**config.mk**
```make
export PLATFORM = ihp-sg13g2
export DESIGN_NAME = change_dispenser
export DESIGN_NICKNAME = d
export VERILOG_FILES = /design/src/rtl/change_dispenser.sv
export SDC_FILE = /design/constraint.sdc
export NUM_CORES = 1
export LEC_CHECK = 0
export BUFFER_PORTS_ARGS = -buffer_cell sg13g2_buf_4
export CORE_ASPECT_RATIO = 1.4
export CORE_MARGIN = 17
export CORE_UTILIZATION = 40
export DETAILED_ROUTE_END_ITERATION = 10
export PLACE_DENSITY_LB_ADDON = 0.25
export SLEW_MARGIN = 5
export SYNTH_ARGS = -nofsm -noshare
export SYNTH_HDL_FRONTEND = slang
export SYNTH_SLANG_ARGS = --single-unit
```
**constraint.sdc**
```tcl
create_clock -name clk -period 1.4 [get_ports clk]
set_input_delay 0.28 -clock clk [delete_from_list [all_inputs] [get_ports clk]]
set_output_delay 0.28 -clock clk [all_outputs]
set_load 0.01 [all_outputs]
```
**src/rtl/change_dispenser.sv**
```systemverilog
// Change dispenser: queues change codes from the vending controller and pays them out coin by coin.
// Optional per-tube coin tallies are compiled in with `define CHANGE_DISP_TALLY_EN.
module change_dispenser #(
  parameter int PULSE_CYCLES   = 4,
  parameter int TIMEOUT_CYCLES = 64,
  parameter int FIFO_DEPTH     = 4
) (
  input  logic       clk,
  input  logic       rst,
  input  logic [1:0] change,
  input  logic       coin_drop,
  input  logic       fault_clr,
  output logic       eject5,
  output logic       eject10,
  output logic       busy,
  output logic       fifo_full,
  output logic       fault,
  output logic       overflow
`ifdef CHANGE_DISP_TALLY_EN
  ,
  output logic [7:0] coins5_out,
  output logic [7:0] coins10_out
`endif
);

  localparam int AW = $clog2(FIFO_DEPTH);
  localparam int CW = $clog2(TIMEOUT_CYCLES + 1);
  localparam logic [CW-1:0] PULSE_LAST   = CW'(PULSE_CYCLES - 1);
  localparam logic [CW-1:0] TIMEOUT_LAST = CW'(TIMEOUT_CYCLES - 1);

  typedef enum logic [2:0] {IDLE, P10, W10, P5, W5, FAULT} state_t;

  state_t        state;
  logic [1:0]    mem [FIFO_DEPTH];
  logic [AW:0]   wr_ptr;
  logic [AW:0]   rd_ptr;
  logic [CW-1:0] cnt;
  logic          pending5;
  logic          drop_seen;
  logic          fifo_empty;
  logic          pop;
  logic          push;
  logic          drop_ok;
  logic [1:0]    head;

  assign fifo_empty = (wr_ptr == rd_ptr);
  assign fifo_full  = (wr_ptr[AW] != rd_ptr[AW]) && (wr_ptr[AW-1:0] == rd_ptr[AW-1:0]);
  assign head       = mem[rd_ptr[AW-1:0]];
  assign pop        = (state == IDLE) && !fifo_empty;
  // A pop on the same edge frees a slot, so a push into a full queue still lands.
  assign push       = (change != 2'b00) && (!fifo_full || pop);
  assign drop_ok    = coin_drop || drop_seen;

  assign eject10 = (state == P10);
  assign eject5  = (state == P5);
  assign busy    = (state != IDLE) || !fifo_empty;

  // NOTE: queue storage has no reset; the pointers alone decide which entries are valid.
  always_ff @(posedge clk) begin
    if (push) mem[wr_ptr[AW-1:0]] <= change;
  end

  // NOTE: every clocked block uses non-blocking assignments so all state updates see pre-edge values.
  always_ff @(posedge clk) begin
    if (rst) begin
      wr_ptr   <= '0;
      rd_ptr   <= '0;
      overflow <= 1'b0;
    end else begin
      if (push) wr_ptr <= wr_ptr + 1'b1;
      if (pop)  rd_ptr <= rd_ptr + 1'b1;
      if ((change != 2'b00) && !push) overflow <= 1'b1;
      else if (fault_clr)             overflow <= 1'b0;
    end
  end

  always_ff @(posedge clk) begin
    if (rst) begin
      state     <= IDLE;
      cnt       <= '0;
      pending5  <= 1'b0;
      drop_seen <= 1'b0;
      fault     <= 1'b0;
    end else begin
      case (state)
        IDLE: begin
          if (pop) begin
            cnt       <= '0;
            drop_seen <= 1'b0;
            pending5  <= (head == 2'b11);
            if (head == 2'b01) state <= P5;
            else               state <= P10;
          end
        end
        P10, P5: begin
          cnt <= cnt + 1'b1;
          if (coin_drop) drop_seen <= 1'b1;
          if (cnt == PULSE_LAST) begin
            if (state == P10) state <= W10;
            else              state <= W5;
          end
        end
        W10, W5: begin
          cnt <= cnt + 1'b1;
          // A drop on the timeout edge still counts as a successful payout.
          if (drop_ok) begin
            drop_seen <= 1'b0;
            if ((state == W10) && pending5) begin
              state    <= P5;
              pending5 <= 1'b0;
              cnt      <= '0;
            end else begin
              state <= IDLE;
            end
          end else if (cnt == TIMEOUT_LAST) begin
            state    <= FAULT;
            fault    <= 1'b1;
            pending5 <= 1'b0;
          end
        end
        FAULT: begin
          if (fault_clr) begin
            state <= IDLE;
            fault <= 1'b0;
          end
        end
        default: state <= IDLE;
      endcase
    end
  end

`ifdef CHANGE_DISP_TALLY_EN
  always_ff @(posedge clk) begin
    if (rst) begin
      coins5_out  <= '0;
      coins10_out <= '0;
    end else begin
      if ((state == W5) && drop_ok && (coins5_out != 8'hff))
        coins5_out <= coins5_out + 1'b1;
      if ((state == W10) && drop_ok && (coins10_out != 8'hff))
        coins10_out <= coins10_out + 1'b1;
    end
  end
`endif

endmodule

```
# --- After elaboration in Yosys (flattened, before gate mapping) ---
# Memories as Yosys holds them, arrays and structs flattened. A register that Yosys moved wholly into a read port is not among the register bits.
# Cells that the tools add are included.
classes:
  n_addsub: 3
  n_mul: 0
  n_div: 0
  order_cmp: 0
  eq_ne: 21
  shifts: 0
  n_mux: 31
  bitwise: 0
  n_reduce_logical: 25
op_table:
  columns: ["op", "count"]
  rows:
  - ["two-way mux 7 bit", 3]
  - ["case mux 7 bit (3 select lines)", 1]
  - ["two-way mux 3 bit", 6]
  - ["AND reduction 4 bit", 4]
  - ["inequality test 2 bit, second input constant", 7]
  - ["two-way mux 1 bit", 13]
  - ["case mux 3 bit (4 select lines)", 1]
  - ["two-way mux 2 bit", 4]
  - ["nonzero test 2 bit", 4]
  - ["adder 7 x 1 -> 7 bit, second input constant", 1]
  - ["equality test 7 x 2 -> 1 bit, second input constant", 1]
  - ["equality test 7 x 6 -> 1 bit, second input constant", 1]
  - ["adder 3 x 1 -> 3 bit, second input constant", 2]
  - ["equality test 3 x 2 -> 1 bit, second input constant", 2]
  - ["equality test 3 bit, second input constant", 2]
  - ["inequality test 3 bit, second input constant", 2]
  - ["nonzero test 3 bit", 2]
  - ["logical AND 1 bit", 5]
  - ["case mux 1 bit (2 select lines)", 2]
  - ["OR reduction 2 bit", 2]
  - ["equality test 3 x 1 -> 1 bit, second input constant", 1]
  - ["equality test 3 bit", 1]
  - ["zero test 1 bit", 3]
  - ["zero test 3 bit", 1]
  - ["7 further kinds", 9]
totals:
  reg_bits: 20
  latchBits: 0
  mem_bits_rw: 8
  romBits: 0
  inputBits: 6
  out_inout_bits: 6
  word_cells: 89
  n_memories: 1
mem_list:
  columns: ["memory", "words", "word_bits", "read_ports", "rd_ports_with_merged_regs", "wr", "line", "rtl"]
  rows:
  - ["mem", 4, 2, 1, 1, 1, "34", "logic [1:0] mem [FIFO_DEPTH];"]

# --- Depth between registers and ports, before layout ---
# Gate-level depths: netlist of run 1.
depth:
  depth_word: 8
  depth_mapped: 7

# --- Worst setup path after synthesis of run 1 ---
# OpenSTA, ideal clock, no wires.
synth_timing:
  path_type: "reg2reg"
  from: "register cnt[0]"
  to: "register state[1]"
  arrival_ps: 942
  t_required_ps: 1273
  slack_ps: 332
  path_stages_with_launch: 6
  n_path_buf: 0
  period_less_slack_ps: 1068
  cell_sequence: "dfrbpq_1 -> and4_2 -> nand4_1 -> a221oi_1 -> nand2b_1 -> a21oi_1"
synth_between:
  elab_chain_len: 3
  elab_cells_between_ends: 5
  classes_between: "eq/ne: 4; reduce/logical: 1"
synth_rtl:
  columns: ["item", "line", "rtl"]
  rows:
  - ["from (decl)", "37", "logic [CW-1:0] cnt;"]
  - ["from (signal assigned)", "96", "cnt <= cnt + 1'b1;"]
  - ["from (signal assigned)", "104", "cnt <= cnt + 1'b1;"]
  - ["equality test 7 x 6 -> 1 bit / equality test 7 x 2 -> 1 bit (equally long branches)", "115, 98", null]
  - ["inequality test 3 bit (no source line) / inequality test 2 bit (equally long branches)", null, null]
  - ["AND reduction 4 bit (no source line) (*)", null, null]
  - ["to (signal assigned)", "113", "state <= IDLE;"]
  - ["to (signal assigned)", "116", "state <= FAULT;"]
  - ["to (signal assigned)", "123", "state <= IDLE;"]
  - ["to (decl)", "33", "state_t state;"]
# Every way passes the cells marked *; elsewhere a longest branch is shown, timed or not.
# A chain may end at the register's enable or synchronous reset.

# --- Final worst setup path of run 1 ---
layout_timing:
  from: "register state[1]"
  to: "output busy"
layout_between:
  elab_chain_len: 2
layout_rtl:
  columns: ["item", "line", "rtl"]
  rows:
  - ["from (signal assigned)", "79", "state <= IDLE;"]
  - ["from (signal assigned)", "91", "if (head == 2'b01) state <= P5;"]
  - ["from (signal assigned)", "92", "else state <= P10;"]
  - ["nonzero test 3 bit", "56", "assign busy = (state != IDLE) || !fifo_empty;"]
  - ["logical OR 1 bit", "56", null]
  - ["to (decl)", "15", "output logic busy,"]
# Every way passes these cells.

==> key figures, run 1 <==
Status
  • Status: finished clean

Route
  • Wirelength per Cell: ~20 um
  • Drt pass-1 iters: 4
  • Routed WL: around 4500 um
  • Vias: about 1.3k
  • Drt via density: 5.69
  • Antenna viol nets, final: 0
  • Post-route DRC: 0
  • DR iter-0 viols: 53

Power and ir drop
  • Max IR drop VDD: 0.00314 V
  • Leak: about 240 nW
  • PD cells: 867 mW/mm^2

Global routing
  • GRT overflow: 0
  • GR Util All Layers: under 10%
  • Pin count of the biggest net entering global routing: 9
  • Global-route wire length before repair: a little under 8000 um
  • Initial antenna violation count: 0
  • Vias in the first global route: roughly 1.3k

Hold path
  • Hold crit path type: in -> reg

Setup path
  • Critical Path Max Stage Delay: between 0.2 and 0.25 ns
  • FF-to-FF setup slack: roughly 0.17 ns
  • Worst-path maximum fanout: 6
  • Element type at the critical path start: flop
  • CP required: 1.12 ns
  • Worst setup EP type: output port
  • Arrival @ worst endpoint: 1.00 ns
  • CP top delay family: simple AND/OR/NAND/NOR gates
  • CP Class: reg -> out
  • Max stage delay cell, worst path: dfrbpq_1
  • Crit path cell chain: or3_1 -> nor4_2 -> inv_2 -> buf_4
  • CP bufs+invs: 2

STA
  • Final setup vio count: 0
  • Tcrit/Tclk final: between 90% and 100%
  • Max-Slew Margin vs Limit: 89.4%
  • Max frequency: slightly below 0.8 GHz
  • Final WS setup: 0.117 ns
  • Max-fanout violation count: 0
  • Least-Margin Pin Slew: roughly 0.27 ns
  • Unrepaired setup endpoints after global routing: no
  • Fin. max-slew vios: 0
  • Minimum clock period: 1.28 ns
  • Final hold slack: between 0.2 and 0.3 ns
  • Final Skew: approximately 0.0046 ns
  • Fin. Hold Viols: 0
  • Setup TNS: 0 ns

Place
  • Port buffer count: 11
  • Hpwl dp: about 3600 um
  • Placement Cell Area: around 0.0034 mm^2
  • Placed insts: 216
  • Final Wtd Congestion: between 0.4 and 0.5
  • Place WS: between 0.15 and 0.2 ns

Clocking
  • Sink Count: 30
  • Htree depth: 3
  • Clock Path Buffers: 2
  • CTS tree: done
  • Clock root cell: buf_4
  • Num CTS Buffers: 9
  • CTS Hold Bufs: 0
  • Clk Latency, worst-skew pair: about 0.22 ns
  • Reg clk slew, reported paths: around 0.040 ns

Synthesis
  • Synth Register Bits: 30
  • Top post-synthesis cells by area: dfrbpq_1 49%, mux2_1 4.8%, o21ai_1 4.8%, nor2_1 4.4%, xor2_1 3.9%
  • Count leader, synth: dfrbpq_1
  • YS warnings: 1
  • Yosys top cell area share: roughly 50%
  • Synth unique cells: 33
  • Most instantiated cells after synthesis: 30 x dfrbpq_1, 18 x nor2_1, 16 x o21ai_1
  • Syn avg cell area: around 17 um^2
  • Mapped Cells: 173
  • Post-synth top area cell: dfrbpq_1
  • Post-synthesis sequential area ratio: between 40% and 50%
  • Synthesized area: between 0.002 and 0.003 mm^2
  • Predominant post-synthesis flop cell: dfrbpq_1

Floorplan
  • Die area: roughly 0.015 mm^2
  • Die Y: ~140 um
  • # IOs: 12
  • N_taps: 0
  • Row Count: 26
  • Starting Density: roughly 42%
  • Core area: 0.00712 mm^2
  • Die width: roughly 110 um

Cells and area
  • Share of layout cells above drive strength 1: between 10% and 20%
  • Design area: about 0.0035 mm^2
  • Area Growth Syn to Fin: 17.0%
  • Layout Nets: ~230
  • Post-route insts no fill: 228
  • Ant diodes: 0

Flow run
  • Max-cap viol count: 0
layout make-up:
type / count / area [um^2]
Fill cell: 424 / 3610
Sequential cell: 30 / 1470
Multi-Input combinational cell: 130 / 1410
Timing Repair Buffer: 22 / 241
Tie cell: 30 / 218
Clock buffer: 9 / 131
Inverter: 5 / 29.0
Clock inverter: 2 / 10.9
power breakdown:
group,total (mW),switching [mW],internal (mW)
Sequential,1.60,0.129,1.47
Combinational,1.00,0.512,0.488
Clock,0.438,0.199,0.238
Total,3.04,0.840,2.20
registers in the layout, summed over array words and instances (netlist names), named ones only:
signal	flops
rd_ptr	3
cnt	7
pending5	1
drop_seen	1
fault	1
state	3
mem	8
overflow	1
wr_ptr	3
cell usage in the layout, fill, tap and decap left out, types with 7 or more instances in the layout:
cell,instances
mux2_1,8
nor3_1,10
buf_4,20
dfrbpq_1,30
tiehi,30
buf_1,10
nand2_1,12
nor2_1,18
xor2_1,8
and2_1,7
o21ai_1,16
a21oi_1,9
timing repair:
item | CTS | global route
gates resized for setup | 0 | 1
setup buffers | 0 | 1
setup endpoints to repair | 0 | 1
per-layer routing:
metal	global-route usage, %	vias up	wire length [um]
Metal5	0	-	0
Metal4	0	0	128
Metal2	14.0	562	2700
Metal1	-	713	-
Metal3	6.90	23	1720
cell families (layout without fill, tap and decap cells):
group | count (synthesis) | count (layout) | share of synthesized area, %
flops | 30 | 30 | 49.0
buf+inv | 12 | 38 | 3.75
simple gates | 77 | 77 | 23.4
xor+xnor | 13 | 13 | 6.29
compound gates | 30 | 30 | 9.92
other cells | 1 | 30 | 0.242
mux | 10 | 10 | 7.38
through the flow:
stage,power [mW],util [%]
final,3.04,49.3
after global routing,3.24,49.3
after CTS,3.04,49.1
after detailed placement,2.60,47.1
after global placement,2.60,47.1
after floorplan,2.38,-
final timing paths:
kind                          from                    end  cells after the start
min                      change[1]    mem[0][1]$_DFFE_PP_                      2
max          state[1]$_SDFFE_PP0P_                   busy                      4
min reg2reg     fault$_SDFFE_PP0P_     fault$_SDFFE_PP0P_                      2
max reg2reg    cnt[0]$_SDFFE_PP0P_  state[1]$_SDFFE_PP0P_                      5
No activity file was read; power rests on OpenSTA's default activity.
==> run 2, diff against run 1 <==
--- a/config.mk
+++ b/config.mk
@@ -11,6 +11,7 @@
 export CORE_UTILIZATION = 40
 export DETAILED_ROUTE_END_ITERATION = 10
 export PLACE_DENSITY_LB_ADDON = 0.25
+export SETUP_SLACK_MARGIN = 0.2
 export SLEW_MARGIN = 5
 export SYNTH_ARGS = -nofsm -noshare
 export SYNTH_HDL_FRONTEND = slang
==> key figures, run 2 (synthesis results as in run 1) <==
Place
  • Placed insts: 216 (unchanged)
  • Placement Cell Area: 0.00336 mm^2 (unchanged)
  • Hpwl dp: 3600 um (unchanged)
  • Port buffer count: 11 (unchanged)
  • Final Wtd Congestion: 0.437 (unchanged)

Clocking
  • Sink Count: 30 (unchanged)
  • Clock root cell: buf_4 (unchanged)
  • CTS tree: done (unchanged)
  • Htree depth: 3 (unchanged)
  • CTS Hold Bufs: 0 (unchanged)
  • Clk Latency, worst-skew pair: 0.22 ns (about the same)
  • Num CTS Buffers: 9 (unchanged)
  • Clock Path Buffers: 2 (unchanged)
  • Reg clk slew, reported paths: 0.04 ns (about the same)

Route
  • DR iter-0 viols: 58 (was 53)
  • Antenna viol nets, final: 0 (unchanged)
  • Post-route DRC: 0 (unchanged)
  • Vias: 1,357 (was 1,298)
  • Top sig layer: Metal4 (unchanged)
  • Drt via density: 5.43 (was 5.69)
  • Wirelength per Cell: 19.4 um (was 19.9 um)
  • Metal2 WL: 2990 um (was 2700 um)
  • WL Metal4: 112 um (was 128 um)
  • Routed WL: 4850 um (was 4540 um)
  • DR WL Metal3: 1750 um (was 1720 um)
  • Drt pass-1 iters: 4 (unchanged)

Power and ir drop
  • Leak: 226 nW (was 239 nW)
  • PD cells: 860 mW/mm^2 (was 867 mW/mm^2)
  • Cell internal pwr: 2.33 mW (was 2.20 mW)
  • Clock share of power: 13.6% (was 14.4%)
  • Tot Pwr: 3.23 mW (was 3.04 mW)
  • Total net switching power: 0.898 mW (was 0.840 mW)
  • Sw frac: 27.9% (was 27.6%)
  • Max IR drop VDD: 0.00495 V (was 0.00314 V)
  • Reg power frac: 50.2% (was 52.7%)
  • Logic gate share of total power: 36.2% (was 32.9%)

Floorplan
  • Die area: 0.0146 mm^2 (unchanged)
  • # IOs: 12 (unchanged)
  • N_taps: 0 (unchanged)
  • Core area: 0.00712 mm^2 (unchanged)
  • Row Count: 26 (unchanged)
  • Die Y: 136 um (unchanged)
  • Die width: 107 um (unchanged)
  • Starting Density: 42.1% (unchanged)

STA
  • Minimum clock period: 1.17 ns (was 1.28 ns)
  • Least-Margin Pin Slew: 0.222 ns (was 0.267 ns)
  • Final setup vio count: 0 (unchanged)
  • Max-Slew Margin vs Limit: 91.2% (was 89.4%)
  • Fin. max-slew vios: 0 (unchanged)
  • Fin. Hold Viols: 0 (unchanged)
  • Max-fanout violation count: 0 (unchanged)
  • Setup TNS: 0 ns (unchanged)
  • Tcrit/Tclk final: 83.8% (was 91.6%)
  • Unrepaired setup endpoints after global routing: yes (was no)
  • Final Skew: 0.00396 ns (was 0.00459 ns)
  • Max frequency: 0.852 GHz (was 0.779 GHz)
  • Final hold slack: 0.263 ns (about the same)

Setup path
  • Critical Path Max Stage Delay: 0.20 ns (was 0.23 ns)
  • FF-to-FF setup slack: 0.25 ns (was 0.17 ns)
  • CP top delay family: simple AND/OR/NAND/NOR gates (unchanged)
  • Arrival @ worst endpoint: 0.89 ns (was 1.00 ns)
  • Crit path cell chain: or3_1 -> nor4_2 -> inv_2 -> buf_4 (unchanged)
  • Worst Setup SP: state[0]$_SDFFE_PP0P_ (was state[1]$_SDFFE_PP0P_)
  • Worst Setup EP: busy (unchanged)
  • R2R Path Start: cnt[0]$_SDFFE_PP0P_ (unchanged)
  • Reg2reg path depth: 6 (was 5)
  • CP required: 1.12 ns (about the same)
  • Worst setup EP type: output port (unchanged)
  • Worst-path maximum fanout: 6 (unchanged)
  • CP Class: reg -> out (unchanged)
  • Stages on the worst setup path: 4 (unchanged)
  • Critical R2R Capture: state[1]$_SDFFE_PP0P_ (unchanged)
  • CP bufs+invs: 2 (unchanged)
  • Element type at the critical path start: flop (unchanged)
  • Max stage delay cell, worst path: dfrbpq_2 (was dfrbpq_1)

Global routing
  • GR Util All Layers: 5.07% (was 5.01%)
  • GRT overflow: 0 (unchanged)
  • Initial antenna violation count: 0 (unchanged)
  • Pin count of the biggest net entering global routing: 9 (unchanged)
  • Vias in the first global route: 1,342 (was 1,327)
  • Global-route wire length before repair: 7800 um (was 7730 um)

Cells and area
  • Max FFs per register: 8 (unchanged)
  • Post-route insts no fill: 250 (was 228)
  • Share of layout cells above drive strength 1: 20.4% (was 11.8%)
  • Area Growth Syn to Fin: 25.0% (was 17.0%)
  • Ant diodes: 0 (unchanged)
  • Commonest cells after routing, fill and taps aside: 30 x tiehi, 28 x buf_1, 20 x buf_4 (was 30 x dfrbpq_1, 30 x tiehi, 20 x buf_4)
  • Design area: 0.00375 mm^2 (was 0.00351 mm^2)
  • Layout Nets: 256 (was 234)
  • Commonest non-fill, non-tap cell in the layout: tiehi

Status
  • Status: finished clean (unchanged)

Hold path
  • Hold crit path type: in -> reg (unchanged)

Flow run
  • Max-cap viol count: 0 (unchanged)
==> run 2: area by class of cell <==
class                      count  area (um^2)
clock buffer                   9          131
clock inverter                 2         10.9
fill                         418         3370
inverter                       5         29.0
multi-input combinational    130         1440
sequential                    30         1490
tie                           30          218
timing repair buffer          44          423
==> run 2: how the worst min path moves through the flow <==
stage / start / endpoint / slack (ns) / cells past startpoint
floorplan: cnt[1]$_SDFFE_PP0P_ / cnt[1]$_SDFFE_PP0P_ / 0.28 / 1
global route: change[1] / mem[0][1]$_DFFE_PP_ / 0.24 / 2
global placement: fault$_SDFFE_PP0P_ / fault$_SDFFE_PP0P_ / 0.29 / 2
CTS: change[1] / mem[0][1]$_DFFE_PP_ / 0.25 / 2
finish: change[1] / mem[0][1]$_DFFE_PP_ / 0.26 / 2
detailed placement: fault$_SDFFE_PP0P_ / fault$_SDFFE_PP0P_ / 0.29 / 2
==> run 2: what timing repair did <==
item	CTS	global route
setup endpoints to repair	7	22
resized for setup	8	19
setup buffers	5	18
pin swaps	4	16
==> run 2: layer usage <==
metal / global-route usage [%] / vias up
Metal3: 6.95 / 23
Metal4: 0 / 0
Metal2: 14.1 / 578
Metal1: - / 756
Metal5: 0 / -
==> run 2: stage by stage <==
| step | utilization [%] | worst slack (ns) |
|---|---|---|
| floorplan | - | 0.332 |
| CTS | 50.0 | 0.173 |
| global route | 52.6 | 0.133 |
| finish | 52.6 | 0.226 |
| detailed placement | 47.1 | 0.168 |
| global placement | 47.1 | 0.182 |
==> run 2: power groups by stage <==
stage | combinational, mW | sequential [mW] | clock (mW)
2_1_floorplan | 0.804 | 1.57 | 0
3_3_place_gp | 0.985 | 1.62 | 0
3_5_place_dp | 0.980 | 1.62 | 0
4_1_cts | 1.06 | 1.61 | 0.452
5_1_grt | 1.29 | 1.64 | 0.494
6_report | 1.17 | 1.62 | 0.438
==> run 3, diff against run 2 <==
==> constraint.sdc (replaced) <==
create_clock -name clk -period 0.99 [get_ports clk]
set_input_delay 0.198 -clock clk [delete_from_list [all_inputs] [get_ports clk]]
set_output_delay 0.198 -clock clk [all_outputs]
set_load 0.01 [all_outputs]
==> key figures, run 3 (synthesis results as in run 1) <==
Status
  • Status: complete, but fails checks (was finished clean)
  • Violations in the final reports: setup timing

Place
  • Port buffer count: 11 (unchanged)
  • Hpwl dp: 4190 um (was 3600 um)
  • Final Wtd Congestion: 0.438 (was 0.437)

STA
  • Unrepaired setup endpoints after global routing: yes (unchanged)
  • Final Skew: 0.00802 ns (was 0.00396 ns)
  • Setup TNS: -3.20 ns (was 0 ns)
  • Max-fanout violation count: 0 (unchanged)
  • Final setup vio count: 34 (was 0)
  • Fin. max-slew vios: 0 (unchanged)
  • Max-Slew Margin vs Limit: 89.3% (was 91.2%)
  • Least-Margin Pin Slew: 0.268 ns (was 0.222 ns)
  • Max frequency: about 0.86 GHz
  • Minimum clock period: between 1 and 1.5 ns
  • Tcrit/Tclk final: 117%
  • Fin. Hold Viols: 0 (unchanged)
  • Final WS setup: -0.170 ns (was 0.226 ns)

Route
  • Wirelength per Cell: 19.2 um (was 19.4 um)
  • Antenna viol nets, final: 0 (unchanged)
  • DR iter-0 viols: 76 (was 58)
  • Post-route DRC: 0 (unchanged)
  • Drt via density: 5.17 (was 5.43)
  • Drt pass-1 iters: 4 (unchanged)
  • Vias: 1,587 (was 1,357)
  • Routed WL: 5910 um (was 4850 um)

Setup path
  • CP top delay family: simple AND/OR/NAND/NOR gates (unchanged)
  • CP bufs+invs: 3 (was 2)
  • CP required: 0.79 ns (was 1.12 ns)
  • Most frequent CP cell: buf_4
  • Critical Path Max Stage Delay: 0.21 ns (was 0.20 ns)
  • Worst setup EP type: output port (unchanged)
  • Arrival @ worst endpoint: 0.96 ns (was 0.89 ns)
  • Crit path cell chain: or3_1 -> nor4_2 -> inv_2 -> buf_4 -> buf_4 (was or3_1 -> nor4_2 -> inv_2 -> buf_4)
  • Worst-path maximum fanout: 3 (was 6)
  • Element type at the critical path start: flop (unchanged)
  • CP Class: reg -> out (unchanged)
  • Max stage delay cell, worst path: dfrbpq_2 (unchanged)

Power and ir drop
  • Reg power frac: 41.1% (was 50.2%)
  • Leak: 200 nW (was 226 nW)
  • Max IR drop VDD: 0.0129 V (was 0.00495 V)
  • Sw frac: 28.6% (was 27.9%)
  • Cell internal pwr: 3.91 mW (was 2.33 mW)
  • PD cells: 1240 mW/mm^2 (was 860 mW/mm^2)
  • Tot Pwr: 5.47 mW (was 3.23 mW)
  • Logic gate share of total power: 46.1% (was 36.2%)
  • Total net switching power: 1.56 mW (was 0.898 mW)
  • Clock share of power: 12.8% (was 13.6%)

Clocking
  • Num CTS Buffers: 9 (unchanged)
  • CTS Hold Bufs: 0 (unchanged)
  • Clock Path Buffers: 2 (unchanged)
  • Htree depth: 3 (unchanged)
  • Reg clk slew, reported paths: 0.04 ns (about the same)
  • Clock root cell: buf_4 (unchanged)
  • Sink Count: 30 (unchanged)
  • CTS tree: done (unchanged)
  • Clk Latency, worst-skew pair: 0.22 ns (about the same)

Floorplan
  • Starting Density: 42.1% (unchanged)
  • Die width: 107 um (unchanged)
  • Die Y: 136 um (unchanged)
  • Die area: 0.0146 mm^2 (unchanged)
  • Core area: 0.00712 mm^2 (unchanged)
  • Row Count: 26 (unchanged)
  • N_taps: 0 (unchanged)
  • # IOs: 12 (unchanged)

Cells and area
  • Area Growth Syn to Fin: 47.7% (was 25.0%)
  • Commonest cells after routing, fill and taps aside: 63 x buf_1, 30 x tiehi, 19 x buf_4 (was 30 x tiehi, 28 x buf_1, 20 x buf_4)
  • Area occupied by registers: 0.00149 mm^2 (unchanged)
  • Commonest non-fill, non-tap cell in the layout: buf_1 (was tiehi)
  • Share of layout cells above drive strength 1: 29.3% (was 20.4%)
  • Layout Nets: 308 (was 256)
  • Ant diodes: 0 (unchanged)
  • Fill count: 359 (was 418)
  • Max FFs per register: 8 (unchanged)
  • Area occupied by multi-input gates: 0.00153 mm^2 (was 0.00144 mm^2)

Global routing
  • GRT overflow: 0 (unchanged)
  • Vias in the first global route: 1,532 (was 1,342)
  • Metal2 Usage GRT: 17.1% (was 14.1%)
  • Initial antenna violation count: 0 (unchanged)
  • Grt Metal4 use: 0% (unchanged)
  • Pin count of the biggest net entering global routing: 9 (unchanged)
  • GR peak layer: Metal2 (unchanged)
  • GR Layer Usage Metal3: 8.08% (was 6.95%)
  • GR Util All Layers: 6.03% (was 5.07%)
  • Global-route wire length before repair: 9250 um (was 7800 um)

Flow run
  • Max-cap viol count: 0 (unchanged)

Hold path
  • Hold crit path type: in -> reg (unchanged)
run 3: path summary, 6_finish.rpt:
| path | start | to | slack (ns) | cells after the start |
|---|---|---|---|---|
| max | state[1]$_SDFFE_PP0P_ | busy | -0.17 | 5 |
| min | fault_clr | overflow$_SDFFE_PP0P_ | 0.21 | 3 |
| max reg2reg | wr_ptr[2]$_SDFFE_PP0P_ | state[2]$_SDFFE_PP0P_ | -0.16 | 8 |
| min reg2reg | overflow$_SDFFE_PP0P_ | overflow$_SDFFE_PP0P_ | 0.31 | 2 |
run 3: final cells by class:
class,instances,share of cell area (%)
repair buffers,96,22.1
tie cells,30,4.92
clock buffers,14,3.77
flip-flops and latches,30,33.7
inverters,5,0.696
clock inverters,2,0.246
multi-input cells,130,34.5
run 3: power groups by stage:
stage          clock [mW]  sequential, mW  combinational (mW)
2_1_floorplan           0            2.23                1.18
6_report            0.700            2.25                2.52
3_5_place_dp            0            2.25                1.82
3_3_place_gp            0            2.25                1.80
5_1_grt             0.784            2.28                2.75
4_1_cts             0.724            2.24                2.22
run 3: what timing repair did:
item | in CTS | in global routing
gates cloned | 0 | 0
endpoints found under the setup margin | 34 | 34
pin swaps | 27 | 16
hold endpoints to repair | 0 | 0
resized for setup | 26 | 27
setup buffers | 20 | 6
run 3: worst register-to-register path: stages, from the launching register on:
cell      delay [ns]
dfrbpq_2        0.20
xor2_1          0.14
nor4_2          0.08
buf_1           0.07
buf_1           0.07
buf_2           0.08
a221oi_1        0.18
nor2_1          0.11
nor3_2          0.09
run 3: routing by layer:
layer   wire length, um  up-vias
Metal3             2090       42
Metal2             3490      685
Metal1                -      860
Metal4              329        0
Metal5                0        -
run 3: through the flow:
stage / utilization, % / hold slack (ns) / cell area [um^2] / worst slack (ns) / instances
after detailed placement: 53.1 / 0.297 / 3780 / -0.142 / 265
after CTS: 59.4 / 0.202 / 4230 / -0.166 / 301
after floorplan: - / 0.270 / 3260 / -0.0373 / 202
final: 62.2 / 0.210 / 4430 / -0.170 / 307
after global placement: 53.1 / 0.277 / 3780 / -0.130 / 265
after global routing: 62.2 / 0.216 / 4430 / -0.282 / 307
